`config.mk`:
```
export PLATFORM = asap7
export DESIGN_NAME = bus_rx_port
export DESIGN_NICKNAME = d
export VERILOG_FILES = /design/src/rtl/bus_rx_pkg.sv /design/src/rtl/sync_fifo.sv /design/src/rtl/bus_rx_port.sv
export SDC_FILE = /design/constraint.sdc
export NUM_CORES = 1
export LEC_CHECK = 0
export ABC_CLOCK_PERIOD_IN_PS = 595
export BUFFER_PORTS_ARGS = -buffer_cell BUFx3_ASAP7_75t_R
export CAP_MARGIN = 20
export CORE_MARGIN = 0.75
export CORE_UTILIZATION = 30
export CORNER = WC
export DETAILED_ROUTE_END_ITERATION = 8
export SYNTH_ARGS = -nofsm -noshare
export SYNTH_HDL_FRONTEND = slang
export SYNTH_SLANG_ARGS = --single-unit
```
`constraint.sdc`:
```
# times in ps, capacitances in fF
create_clock -name clk -period 595 [get_ports clk]
set_input_delay 0 -clock clk [delete_from_list [all_inputs] [get_ports clk]]
set_output_delay 0 -clock clk [all_outputs]
set_load 1 [all_outputs]
```
`src/rtl/bus_rx_pkg.sv`:
```
// Shared types and default constants for the bus receive endpoint.
package bus_rx_pkg;

  localparam int DEF_WIDTH = 8;
  localparam int DEF_DEPTH = 4;
  localparam int DEF_TURN  = 1;
  localparam int BLEN_W    = 4;

  typedef enum logic [1:0] {
    S_IDLE    = 2'd0,
    S_CAPTURE = 2'd1,
    S_TURN    = 2'd2
  } state_t;

endpackage

```
`src/rtl/sync_fifo.sv`:
```
// Single-clock show-ahead FIFO; a push into a full FIFO is accepted only
// when a pop happens on the same edge.
module sync_fifo
  import bus_rx_pkg::*;
#(
  parameter int WIDTH = DEF_WIDTH,
  parameter int DEPTH = DEF_DEPTH
) (
  input  logic                     clk,
  input  logic                     rst_n,
  input  logic                     i_push,
  input  logic                     i_pop,
  input  logic [WIDTH-1:0]         i_wdata,
  output logic [WIDTH-1:0]         o_rdata,
  output logic                     o_full,
  output logic                     o_empty,
  output logic [$clog2(DEPTH):0]   o_count
);

  localparam int AW = $clog2(DEPTH);
  localparam int CW = AW + 1;

  logic [WIDTH-1:0] r_mem [DEPTH];
  logic [AW-1:0]    r_wr_ptr;
  logic [AW-1:0]    r_rd_ptr;
  logic [CW-1:0]    r_count;
  logic             w_push;
  logic             w_pop;

  assign o_full  = (r_count == CW'(DEPTH));
  assign o_empty = (r_count == '0);
  assign o_count = r_count;
  assign w_pop   = i_pop & ~o_empty;
  assign w_push  = i_push & (~o_full | w_pop);
  // Head is forced to zero while empty so the port reads 0 out of reset.
  assign o_rdata = o_empty ? '0 : r_mem[r_rd_ptr];

  // Storage write; no reset needed since the head is masked while empty.
  always_ff @(posedge clk) begin
    if (w_push) r_mem[r_wr_ptr] <= i_wdata;
  end

  // Pointer and occupancy tracking; pointers wrap naturally at DEPTH.
  always_ff @(posedge clk or negedge rst_n) begin
    if (!rst_n) begin
      r_wr_ptr <= '0;
      r_rd_ptr <= '0;
      r_count  <= '0;
    end else begin
      if (w_push) r_wr_ptr <= r_wr_ptr + AW'(1);
      if (w_pop)  r_rd_ptr <= r_rd_ptr + AW'(1);
      case ({w_push, w_pop})
        2'b10:   r_count <= r_count + CW'(1);
        2'b01:   r_count <= r_count - CW'(1);
        default: r_count <= r_count;
      endcase
    end
  end

endmodule

```
`src/rtl/bus_rx_port.sv`:
```
// Receive endpoint of the shared tri-state data bus: burst tracking,
// turnaround enforcement, FIFO buffering and driver back-pressure.
//
// state     | meaning
// S_IDLE    | bus quiet, a sampled bus_en starts a burst
// S_CAPTURE | burst in progress, every bus_en edge is a push
// S_TURN    | turnaround gap, bus_en here is a protocol error
module bus_rx_port
  import bus_rx_pkg::*;
#(
  parameter int WIDTH = DEF_WIDTH,
  parameter int DEPTH = DEF_DEPTH,
  parameter int TURN  = DEF_TURN
) (
  input  logic              clk,
  input  logic              rst_n,
  input  logic [WIDTH-1:0]  bus,
  input  logic              bus_en,
  output logic              bus_hold,
  output logic [WIDTH-1:0]  rd_data,
  output logic              rd_valid,
  input  logic              rd_ready,
  output logic [BLEN_W-1:0] burst_len,
  output logic              burst_done,
  output logic              overflow,
  output logic              proto_err,
  input  logic              clr_err
);

  localparam int CW = $clog2(DEPTH) + 1;
  localparam int TW = (TURN > 1) ? $clog2(TURN) : 1;
  localparam logic [TW-1:0] TURN_LOAD = TW'((TURN > 0) ? TURN - 1 : 0);
  localparam logic [BLEN_W-1:0] BLEN_MAX = '1;

  state_t            r_state;
  logic [TW-1:0]     r_turn_cnt;
  logic [BLEN_W-1:0] r_word_cnt;
  logic [BLEN_W-1:0] r_burst_len;
  logic              r_burst_done;
  logic              r_overflow;
  logic              r_proto_err;
  logic              r_hold;

  logic              w_full;
  logic              w_empty;
  logic [CW-1:0]     w_count;
  logic [CW-1:0]     w_cnt_next;
  logic              w_push_req;
  logic              w_push_ok;
  logic              w_pop;

  assign w_push_req = bus_en & (r_state != S_TURN);
  assign w_pop      = ~w_empty & rd_ready;
  assign w_push_ok  = w_push_req & (~w_full | w_pop);
  assign w_cnt_next = w_count + CW'(w_push_ok) - CW'(w_pop);

  sync_fifo #(
    .WIDTH (WIDTH),
    .DEPTH (DEPTH)
  ) u_fifo (
    .clk     (clk),
    .rst_n   (rst_n),
    .i_push  (w_push_ok),
    .i_pop   (w_pop),
    .i_wdata (bus),
    .o_rdata (rd_data),
    .o_full  (w_full),
    .o_empty (w_empty),
    .o_count (w_count)
  );

  // Burst FSM with word counter, burst length latch and done pulse.
  always_ff @(posedge clk or negedge rst_n) begin
    if (!rst_n) begin
      r_state      <= S_IDLE;
      r_turn_cnt   <= '0;
      r_word_cnt   <= '0;
      r_burst_len  <= '0;
      r_burst_done <= 1'b0;
    end else begin
      r_burst_done <= 1'b0;
      case (r_state)
        S_IDLE: begin
          if (bus_en) begin
            r_state    <= S_CAPTURE;
            r_word_cnt <= w_push_ok ? BLEN_W'(1) : '0;
          end
        end
        S_CAPTURE: begin
          if (bus_en) begin
            if (w_push_ok && r_word_cnt != BLEN_MAX) r_word_cnt <= r_word_cnt + BLEN_W'(1);
          end else begin
            r_burst_len  <= r_word_cnt;
            r_burst_done <= 1'b1;
            if (TURN == 0) begin
              r_state <= S_IDLE;
            end else begin
              r_state    <= S_TURN;
              r_turn_cnt <= TURN_LOAD;
            end
          end
        end
        S_TURN: begin
          if (r_turn_cnt == '0) r_state <= S_IDLE;
          else                  r_turn_cnt <= r_turn_cnt - TW'(1);
        end
        default: r_state <= S_IDLE;
      endcase
    end
  end

  // Sticky error flags (clear wins) and registered hold with one word of slack.
  always_ff @(posedge clk or negedge rst_n) begin
    if (!rst_n) begin
      r_overflow  <= 1'b0;
      r_proto_err <= 1'b0;
      r_hold      <= 1'b0;
    end else begin
      r_hold <= (w_cnt_next >= CW'(DEPTH - 1));
      if (clr_err) begin
        r_overflow  <= 1'b0;
        r_proto_err <= 1'b0;
      end else begin
        if (w_push_req && !w_push_ok)        r_overflow  <= 1'b1;
        if (r_state == S_TURN && bus_en)     r_proto_err <= 1'b1;
      end
    end
  end

  assign rd_valid   = ~w_empty;
  assign bus_hold   = r_hold;
  assign burst_len  = r_burst_len;
  assign burst_done = r_burst_done;
  assign overflow   = r_overflow;
  assign proto_err  = r_proto_err;

endmodule

```
`asap7_excerpts/config.mk`:
```
# From asap7/config.mk (excerpt)
# The design's config.mk overrides what is set with ?=.
export DONT_USE_CELLS          = *x1p*_ASAP7* *xp*_ASAP7*
export DONT_USE_CELLS          += SDF* ICG*
export PLACE_DENSITY ?= 0.60
export MIN_ROUTING_LAYER       ?= M2
export MIN_CLK_ROUTING_LAYER   ?= M4
export MAX_ROUTING_LAYER       ?= M7
```
`asap7_excerpts/tech.lef`:
```
# From asap7/lef/asap7_tech_1x_201209.lef (excerpt)
LAYER M2
  TYPE ROUTING ;
  DIRECTION HORIZONTAL ;
  WIDTH 0.018 ;
  PITCH 0.045 0.036 ;
END M2
LAYER M3
  TYPE ROUTING ;
  DIRECTION VERTICAL ;
  PITCH 0.036 ;
  WIDTH 0.018 ;
END M3
LAYER M4
  TYPE ROUTING ;
  DIRECTION HORIZONTAL ;
  PITCH 0.048 ;
  WIDTH 0.024 ;
END M4
LAYER M5
  TYPE ROUTING ;
  DIRECTION VERTICAL ;
  PITCH 0.048 ;
  WIDTH 0.024 ;
END M5
LAYER M6
  TYPE ROUTING ;
  DIRECTION HORIZONTAL ;
  PITCH 0.064 ;
  WIDTH 0.032 ;
END M6
LAYER M7
  TYPE ROUTING ;
  DIRECTION VERTICAL ;
  PITCH 0.064 ;
  WIDTH 0.032 ;
  TYPE ROUTING ;
  DIRECTION VERTICAL ;
END M7
# From asap7/lef/asap7sc7p5t_28_R_1x_220121a.lef (excerpt)
SITE asap7sc7p5t
  CLASS CORE ;
  SIZE 0.054 BY 0.270 ;
END asap7sc7p5t
```
`asap7_excerpts/setRC.tcl`:
```
# From asap7/setRC.tcl (excerpt)
# kohm/um and fF/um, for estimates until the routed wires are extracted.
set_layer_rc -layer M2 -resistance 4.62311E-02 -capacitance 1.84542E-01
set_layer_rc -layer M3 -resistance 3.63251E-02 -capacitance 1.53955E-01
set_layer_rc -layer M4 -resistance 2.03083E-02 -capacitance 1.89434E-01
set_layer_rc -layer M5 -resistance 1.93005E-02 -capacitance 1.71593E-01
set_layer_rc -layer M6 -resistance 1.18619E-02 -capacitance 1.76146E-01
set_layer_rc -layer M7 -resistance 1.25311E-02 -capacitance 1.47030E-01
set_wire_rc -signal -resistance 3.23151E-02 -capacitance 1.73323E-01
set_wire_rc -clock -resistance 5.13971E-02 -capacitance 1.44549E-01
```
`asap7_excerpts/cells.lib`:
```
/* Excerpt of the cell library that the flow read, with its values unchanged. It holds, for a
   selection of cell families, the type with the most total area after synthesis. Some cells of the
   worst setup path after layout are included. Delay tables are given for some arcs of that path,
   cut to the rows and columns near its slews and loads. Of an arc's conditions, only those that set
   its delay on the path are kept. Units and nominal conditions, the same in each file, are given
   once. Everything else is left out. */
/* asap7/lib/NLDM/asap7sc7p5t_AO_RVT_SS_nldm_211120.lib.gz */
library (asap7sc7p5t_AO_RVT_SS_nldm_211120) {
  delay_model : table_lookup;
  capacitive_load_unit (1,ff);
  leakage_power_unit : "1pW";
  time_unit : "1ps";
  voltage_unit : "1V";
  nom_temperature : 100;
  nom_voltage : 0.63;
  operating_conditions (PVT_0P63V_100C) {
    process : 1;
    temperature : 100;
    voltage : 0.63;
  }
  cell (AO21x1_ASAP7_75t_R) {
    area : 0.08748;
    leakage_power () {
      value : 1595.57;
    }
    pin (Y) {
      direction : output;
      function : "(A1 * A2) + (B)";
    }
    pin (A1) {
      direction : input;
      capacitance : 0.514506;
      rise_capacitance : 0.514506;
      fall_capacitance : 0.50706;
    }
    pin (A2) {
      direction : input;
      capacitance : 0.528252;
      rise_capacitance : 0.528014;
      fall_capacitance : 0.528252;
    }
    pin (B) {
      direction : input;
      capacitance : 0.529141;
      rise_capacitance : 0.525341;
      fall_capacitance : 0.529141;
    }
  }
}
/* asap7/lib/NLDM/asap7sc7p5t_OA_RVT_SS_nldm_211120.lib.gz */
library (asap7sc7p5t_OA_RVT_SS_nldm_211120) {
  lu_table_template (delay_template_7x7_x1) {
    variable_1 : input_net_transition;
    variable_2 : total_output_net_capacitance;
  }
  cell (OA211x2_ASAP7_75t_R) {
    area : 0.11664;
    pin (Y) {
      direction : output;
      function : "(A1 * B * C) + (A2 * B * C)";
      timing () {
        related_pin : "C";
        timing_sense : positive_unate;
        timing_type : combinational;
        when : "(A1 * A2 * B)";
        cell_fall (delay_template_7x7_x1) {
          index_1 ("5, 10, 20, 40");
          index_2 ("1.44, 2.88, 5.76");
          values ( \
            "55.3076, 61.622, 71.4805", \
            "56.8892, 63.1709, 73.0247", \
            "60.2558, 66.5479, 76.3532", \
            "67.6786, 73.9354, 83.786" \
          );
        }
      }
    }
    pin (A1) {
      direction : input;
      capacitance : 0.452518;
      rise_capacitance : 0.450054;
      fall_capacitance : 0.452518;
    }
    pin (A2) {
      direction : input;
      capacitance : 0.481403;
      rise_capacitance : 0.481403;
      fall_capacitance : 0.480953;
    }
    pin (B) {
      direction : input;
      capacitance : 0.364942;
      rise_capacitance : 0.364942;
      fall_capacitance : 0.359935;
    }
    pin (C) {
      direction : input;
      capacitance : 0.375156;
      rise_capacitance : 0.375156;
      fall_capacitance : 0.368269;
    }
  }
  cell (OA21x2_ASAP7_75t_R) {
    area : 0.10206;
    leakage_power () {
      value : 2495.68;
    }
    pin (Y) {
      direction : output;
      function : "(A1 * B) + (A2 * B)";
    }
    pin (A1) {
      direction : input;
      capacitance : 0.513005;
      rise_capacitance : 0.508331;
      fall_capacitance : 0.513005;
    }
    pin (A2) {
      direction : input;
      capacitance : 0.542924;
      rise_capacitance : 0.542924;
      fall_capacitance : 0.542145;
    }
    pin (B) {
      direction : input;
      capacitance : 0.531608;
      rise_capacitance : 0.531608;
      fall_capacitance : 0.525547;
    }
  }
}
/* asap7/lib/NLDM/asap7sc7p5t_SEQ_RVT_SS_nldm_220123.lib */
library (asap7sc7p5t_SEQ_RVT_SS_nldm_220123) {
  lu_table_template (delay_template_7x7) {
    variable_1 : input_net_transition;
    variable_2 : total_output_net_capacitance;
  }
  cell (DFFASRHQNx1_ASAP7_75t_R) {
    area : 0.37908;
    pin (QN) {
      direction : output;
      function : "IQN";
      timing () {
        related_pin : "CLK";
        timing_sense : non_unate;
        timing_type : rising_edge;
        cell_fall (delay_template_7x7) {
          index_1 ("20, 40, 80");
          index_2 ("1.44, 2.88, 5.76, 11.52");
          values ( \
            "95.2297, 109.433, 129.978, 162.66", \
            "102.134, 116.347, 136.878, 169.595", \
            "113.186, 127.4, 147.952, 180.674" \
          );
        }
      }
    }
    pin (CLK) {
      direction : input;
      capacitance : 0.433982;
      rise_capacitance : 0.433982;
      fall_capacitance : 0.433396;
    }
    pin (D) {
      direction : input;
      capacitance : 0.527811;
      rise_capacitance : 0.527811;
      fall_capacitance : 0.521693;
    }
    pin (RESETN) {
      direction : input;
      capacitance : 0.704025;
      rise_capacitance : 0.704025;
      fall_capacitance : 0.701066;
    }
    pin (SETN) {
      direction : input;
      capacitance : 1.02641;
      rise_capacitance : 1.02641;
      fall_capacitance : 1.0259;
    }
    ff (IQN,IQNN) {
      clear : "!SETN";
      clocked_on : "CLK";
      next_state : "!D";
      preset : "!RESETN";
    }
  }
  cell (DFFHQNx1_ASAP7_75t_R) {
    area : 0.2916;
    leakage_power () {
      value : 3148.24;
    }
    pin (QN) {
      direction : output;
      function : "IQN";
    }
    pin (CLK) {
      direction : input;
      capacitance : 0.446638;
      rise_capacitance : 0.446567;
      fall_capacitance : 0.446638;
    }
    pin (D) {
      direction : input;
      capacitance : 0.524726;
      rise_capacitance : 0.524726;
      fall_capacitance : 0.518657;
    }
    ff (IQN,IQNN) {
      clocked_on : "CLK";
      next_state : "!D";
    }
  }
}
/* asap7/lib/NLDM/asap7sc7p5t_SIMPLE_RVT_SS_nldm_211120.lib.gz */
library (asap7sc7p5t_SIMPLE_RVT_SS_nldm_211120) {
  lu_table_template (delay_template_7x7_x1) {
    variable_1 : input_net_transition;
    variable_2 : total_output_net_capacitance;
  }
  cell (AND2x2_ASAP7_75t_R) {
    area : 0.08748;
    pin (Y) {
      direction : output;
      function : "(A * B)";
      timing () {
        related_pin : "B";
        timing_sense : positive_unate;
        timing_type : combinational;
        cell_fall (delay_template_7x7_x1) {
          index_1 ("80, 160");
          index_2 ("1.44, 2.88, 5.76");
          values ( \
            "52.0512, 57.0897, 65.2995", \
            "67.3305, 72.7524, 81.4372" \
          );
        }
      }
    }
    pin (A) {
      direction : input;
      capacitance : 0.447496;
      rise_capacitance : 0.447496;
      fall_capacitance : 0.437154;
    }
    pin (B) {
      direction : input;
      capacitance : 0.490388;
      rise_capacitance : 0.489888;
      fall_capacitance : 0.490388;
    }
  }
  cell (FAx1_ASAP7_75t_R) {
    area : 0.20412;
    pin (CON) {
      direction : output;
      function : "(!A * !B) + (!A * !CI) + (!B * !CI)";
    }
    pin (SN) {
      direction : output;
      function : "(A * B * !CI) + (A * !B * CI) + (!A * B * CI) + (!A * !B * !CI)";
      timing () {
        related_pin : "CI";
        timing_sense : non_unate;
        timing_type : combinational;
        cell_fall (delay_template_7x7_x1) {
          index_1 ("20, 40, 80");
          index_2 ("1.44, 2.88");
          values ( \
            "82.4697, 126.206", \
            "87.9102, 131.954", \
            "100.168, 144.873" \
          );
        }
      }
    }
    pin (A) {
      direction : input;
      capacitance : 1.68142;
      rise_capacitance : 1.68142;
      fall_capacitance : 1.67812;
    }
    pin (B) {
      direction : input;
      capacitance : 1.83977;
      rise_capacitance : 1.83875;
      fall_capacitance : 1.83977;
    }
    pin (CI) {
      direction : input;
      capacitance : 1.3961;
      rise_capacitance : 1.3915;
      fall_capacitance : 1.3961;
    }
  }
  cell (NAND2x1_ASAP7_75t_R) {
    area : 0.08748;
    leakage_power () {
      value : 1019.9;
    }
    pin (Y) {
      direction : output;
      function : "(!A) + (!B)";
      timing () {
        related_pin : "B";
        timing_sense : negative_unate;
        timing_type : combinational;
        cell_rise (delay_template_7x7_x1) {
          index_1 ("40, 80");
          index_2 ("0.72, 1.44, 2.88, 5.76");
          values ( \
            "23.1055, 29.3877, 39.2225, 57.8283", \
            "30.7731, 39.3122, 52.6255, 72.7843" \
          );
        }
      }
    }
    pin (A) {
      direction : input;
      capacitance : 0.924899;
      rise_capacitance : 0.924899;
      fall_capacitance : 0.89242;
    }
    pin (B) {
      direction : input;
      capacitance : 0.924444;
      rise_capacitance : 0.924352;
      fall_capacitance : 0.924444;
    }
  }
  cell (NOR2x1_ASAP7_75t_R) {
    area : 0.08748;
    leakage_power () {
      value : 1352.53;
    }
    pin (Y) {
      direction : output;
      function : "(!A * !B)";
    }
    pin (A) {
      direction : input;
      capacitance : 0.940205;
      rise_capacitance : 0.913092;
      fall_capacitance : 0.940205;
    }
    pin (B) {
      direction : input;
      capacitance : 0.955654;
      rise_capacitance : 0.955654;
      fall_capacitance : 0.953931;
    }
  }
  cell (OR4x1_ASAP7_75t_R) {
    area : 0.10206;
    pin (Y) {
      direction : output;
      function : "(A) + (B) + (C) + (D)";
      timing () {
        related_pin : "B";
        timing_sense : positive_unate;
        timing_type : combinational;
        cell_fall (delay_template_7x7_x1) {
          index_1 ("20, 40");
          index_2 ("0.72, 1.44");
          values ( \
            "56.2461, 62.5703", \
            "60.2463, 66.5584" \
          );
        }
      }
    }
    pin (A) {
      direction : input;
      capacitance : 0.553988;
      rise_capacitance : 0.553988;
      fall_capacitance : 0.55117;
    }
    pin (B) {
      direction : input;
      capacitance : 0.50988;
      rise_capacitance : 0.503481;
      fall_capacitance : 0.50988;
    }
    pin (C) {
      direction : input;
      capacitance : 0.505853;
      rise_capacitance : 0.497947;
      fall_capacitance : 0.505853;
    }
    pin (D) {
      direction : input;
      capacitance : 0.524946;
      rise_capacitance : 0.515291;
      fall_capacitance : 0.524946;
    }
  }
}
```
# Cells and area after synthesis, for the excerpt's cell types
# synth_cell_usage
cell	count	total_area_um2
DFFHQNx1	32	9.331
DFFASRHQNx1	21	7.961
NAND2x1	33	2.887
NOR2x1	27	2.362
OA21x2	22	2.245
AO21x1	24	2.100
OA211x2	18	2.100
OR4x1	4	0.408
AND2x2	3	0.262
FAx1	1	0.204
other types (22)	101	9.010
total	286	38.870

# Worst setup path after layout, arc by arc
# Loads are pin plus wire capacitance. Wire resistance can move a delay away from a plain table lookup.
# layout_path_start
kind	register -> register
launch_clk_at_ps	86.7
# layout_arcs
cell	pins	edges	input_wire_delay_ps	in_slew_ps	output_load_fF	cell_delay_ps	t_out_ps
DFFASRHQNx1	CLK -> QN	rise -> fall	0.0	47.9	5.21	134.9	221.7
INVx1	A -> Y	fall -> rise	0.5	85.0	2.01	42.3	264.4
AOI221x1	A1 -> Y	rise -> fall	0.1	51.8	1.61	45.4	309.9
NAND2x1	B -> Y	fall -> rise	0.1	54.0	1.76	35.3	345.3
AO21x1	A2 -> Y	rise -> rise	0.2	45.6	1.62	42.3	387.7
FAx1	CI -> SN	rise -> fall	0.1	30.4	1.76	94.8	482.7
AND2x2	B -> Y	fall -> fall	0.1	88.9	0.47	50.3	533.1
OA211x2	C -> Y	fall -> fall	0.0	13.9	0.60	54.5	587.6
OR4x1	B -> Y	fall -> fall	0.0	20.0	0.63	55.5	643.1
# layout_path_end
t_arrival_ps	643.2
required_ps	683.8
path_slack_ps	40.6

==> flow_summary.yaml <==
cts:
  clk_latency_ps: 87
  cts_buffers: 5
  clockBufferDepth: 2
  root_buffer: "BUFx4"
  clock_sinks: 53
  postCtsSetupBuffers: 0
  htreeDepth: 2
  cts_tree: "done"
  path_clk_slew_ps: 48
sta:
  setup_viol: 0
  finalCriticalPeriod_ps: 554.4
  setup_tns_ps: 0
  finClkSkew_ps: 6.474
  worstMarginPinSlew_ps: 238.0
  slew_violations: 0
  clock.fmax_ghz: 1.804
  finalHoldViolCount: 0
  period_share: 0.9318
  rsz0062_at_grt: "no"
  relSlewSlack: 0.2561
power:
  seq_power_share: 0.379
  clkPwrFrac: 0.126
  power.leakage_nw: 477.7
  p_switching_mw: 0.1481
  switching_share: 0.3285
  combPwrFrac: 0.495
  peakVddDrop_v: 0.002339
  power_per_cell_area_nw_per_um2: 9464
  internal-power_mw: 0.3022
placed_design:
  dp_cells: 408
  numPortBuffers: 29
  dp_hpwl_um: 435.6
  gp_congestion: 0.5168
run:
  max_cap_violations: 0
finish:
  synthToLayoutAreaGrowth_pct: 22.54
  drive_gt1_frac: 0.4079
  nNetsFinal: 393
  final_cells: 462
  antenna_cells: 0
floorplanning:
  die-area_um2: 165.9
  ios: 30
  die_h_um: 12.88
  start_util: 0.3096
  core_area_um2: 125.5
  rows: 41
  dieWidth_um: 12.88
synthesis:
  synth_top_area_share: 0.2401
  syn_area_um2: 38.87
  synthCells: 286
  yosys.area.top_type: "DFFHQNx1"
  synth_area_per_cell_um2: 0.1359
  yosys_register_bits: 53
  post-synth-top-count-cell: "INVx1"
  yosysWarnings: 1
  yosys-top-cells-count: "39 x INVx1, 33 x NAND2x1, 32 x DFFHQNx1, 27 x NOR2x1, 24 x AO21x1"
  seq_area_frac_synth: 0.4449
  synth_ff_type: "DFFHQNx1"
  async_flop_share: 0.3962
  synth_area_leaders: "DFFHQNx1 24%, DFFASRHQNx1 20%, NAND2x1 7.4%, NOR2x1 6.1%, OA21x2 5.8%"
  post_synth_num_cell_types: 32
setup_path:
  slowest_stage: "DFFASRHQNx1"
  cp.required_ps: 684
  max_stage_delay_ps: 135
  crit_family: "compound AO/OA/AOI/OAI gates"
  path_cells: "INVx1, AOI221x1, NAND2x1, AO21x1, FAx1, AND2x2, OA211x2, OR4x1"
  cp_num_buf_inv: 1
  crit_arrival_ps: 643
  critical_path.max_fanout: 8
  cp-end-kind: "register"
  critPathKind: "reg2reg"
  critPathLaunchType: "register"
route:
  drtAntennaViolNets: 0
  vias: 2645
  dr.first_iter.drc_count: 81
  drc: 0
  avgRoutedWirePerCell_um: 1.452
  dr.pass1.iters: 4
  wl_um: 671
  via_per_inst: 5.725
grt:
  first_global_vias: 2502
  grt_pass1_wl_um: 1124
  globalRoute.totalOverflow: 0
  grt_max_degree: 35
  grt_usage: 0.05252
outcome:
  status: "finished, final reports clean"
min_path:
  hold_path_class: "in2reg"
## power by group through the flow
stage | combinational (mW) | sequential [mW] | clock (mW)
2_1_floorplan | 0.183 | 0.170 | 0
3_3_place_gp | 0.211 | 0.174 | 0
3_5_place_dp | 0.213 | 0.174 | 0
4_1_cts | 0.224 | 0.171 | 0.0577
5_1_grt | 0.235 | 0.174 | 0.0600
6_report | 0.223 | 0.171 | 0.0566
## final timing paths
check | from | endpoint | slack (ps) | depth (start not counted)
max | r_state[1]$_DFFE_PN0P_ | bus_hold$_DFF_PN0_ | 41 | 8
min | rd_ready | u_fifo.r_rd_ptr[0]$_DFFE_PN0P_ | 4 | 4
max reg2reg | r_state[1]$_DFFE_PN0P_ | bus_hold$_DFF_PN0_ | 41 | 8
min reg2reg | r_word_cnt[3]$_DFFE_PN0P_ | r_word_cnt[3]$_DFFE_PN0P_ | 93 | 1
max in group asynchronous | rst_n | r_word_cnt[2]$_DFFE_PN0P_ | 535 | 5
min in group asynchronous | rst_n | u_fifo.r_rd_ptr[1]$_DFFE_PN0P_ | 15 | 5
## per-layer routing
| metal | vias up | track usage | part of all wire | wire length, um |
|---|---|---|---|---|
| M2 | 1437 | 0.1151 | 0.42 | 284 |
| M7 | - | 0 | 0 | 0 |
| M6 | 0 | 0 | 0 | 0 |
| M5 | 0 | 0.01718 | 0.028 | 19 |
| M1 | 1098 | - | - | - |
| M3 | 88 | 0.1091 | 0.50 | 337 |
| M4 | 22 | 0.01433 | 0.046 | 31 |
## what timing repair did
action | CTS | global route
hold buffers | 46 | 0
setup endpoints to repair | 0 | 0
gates resized for setup | 0 | 0
endpoints found under the hold margin | 65 | 0
## worst register-to-register path, stage by stage, from the launching register on
cell	delay (ps)
DFFASRHQNx1	135
INVx1	43
AOI221x1	46
NAND2x1	35
AO21x1	42
FAx1	95
AND2x2	50
OA211x2	55
OR4x1	56
## flip-flops by register name, summed over array words and instances, names as in the netlist
signal           cells
burst_done           1
u_fifo.r_rd_ptr      2
bus_hold             1
u_fifo.r_mem        32
overflow             1
proto_err            1
r_word_cnt           4
u_fifo.o_count       3
u_fifo.r_wr_ptr      2
r_state              2
burst_len            4
## logic make-up after synthesis
| logic type | Yosys count | synth area share |
|---|---|---|
| AO/OA/AOI/OAI | 78 | 0.2104 |
| XOR/XNOR | 7 | 0.02888 |
| other | 1 | 0.001125 |
| AND/OR/NAND/NOR | 88 | 0.2063 |
| adder cells (fa/ha/maj) | 1 | 0.005251 |
| flip-flops | 53 | 0.4449 |
| buffers and inverters | 58 | 0.1032 |
## layout by cell type (no fill, tap or decap), types with 3 or more instances in the layout
master       count
OA21x2          22
OR3x1            3
INVx1           39
DFFHQNx1        32
OR2x2            3
DFFASRHQNx1     21
AND3x1           8
AO21x2           6
OR4x1            4
AOI21x1          4
AO21x1          24
TIEHIx1         21
BUFx4            5
AND2x2           3
OA211x2         18
XNOR2x2          6
BUFx3           29
NOR2x1          27
BUFx2           56
NAND2x1         33
## layout make-up
class,count,area [um2]
clock buffer,6,0.9477
clock inverter,2,0.2333
fill,631,77.90
inverter,39,1.706
multi-input combinational,174,17.53
sequential,53,17.29
tap,82,2.391
tie,21,0.9185
timing repair buffer,85,6.619
## stage by stage
| step | util | area, um2 | setup WS (ps) | total power, mW | hold WS (ps) |
|---|---|---|---|---|---|
| 6_report | 0.3794 | 47.63 | 40.57 | 0.4508 | 4.312 |
| 5_1_grt | 0.3794 | 47.63 | 15.14 | 0.4690 | 5.136 |
| 4_1_cts | 0.3794 | 47.63 | 45.91 | 0.4532 | 1.611 |
| 3_5_place_dp | 0.3433 | 43.10 | 49.32 | 0.3870 | 15.65 |
| 3_3_place_gp | 0.3433 | 43.10 | 57.74 | 0.3852 | 14.92 |
| 2_1_floorplan | - | 39.75 | 36.53 | 0.3532 | -28.25 |
(Power assumes the default switching activity.)
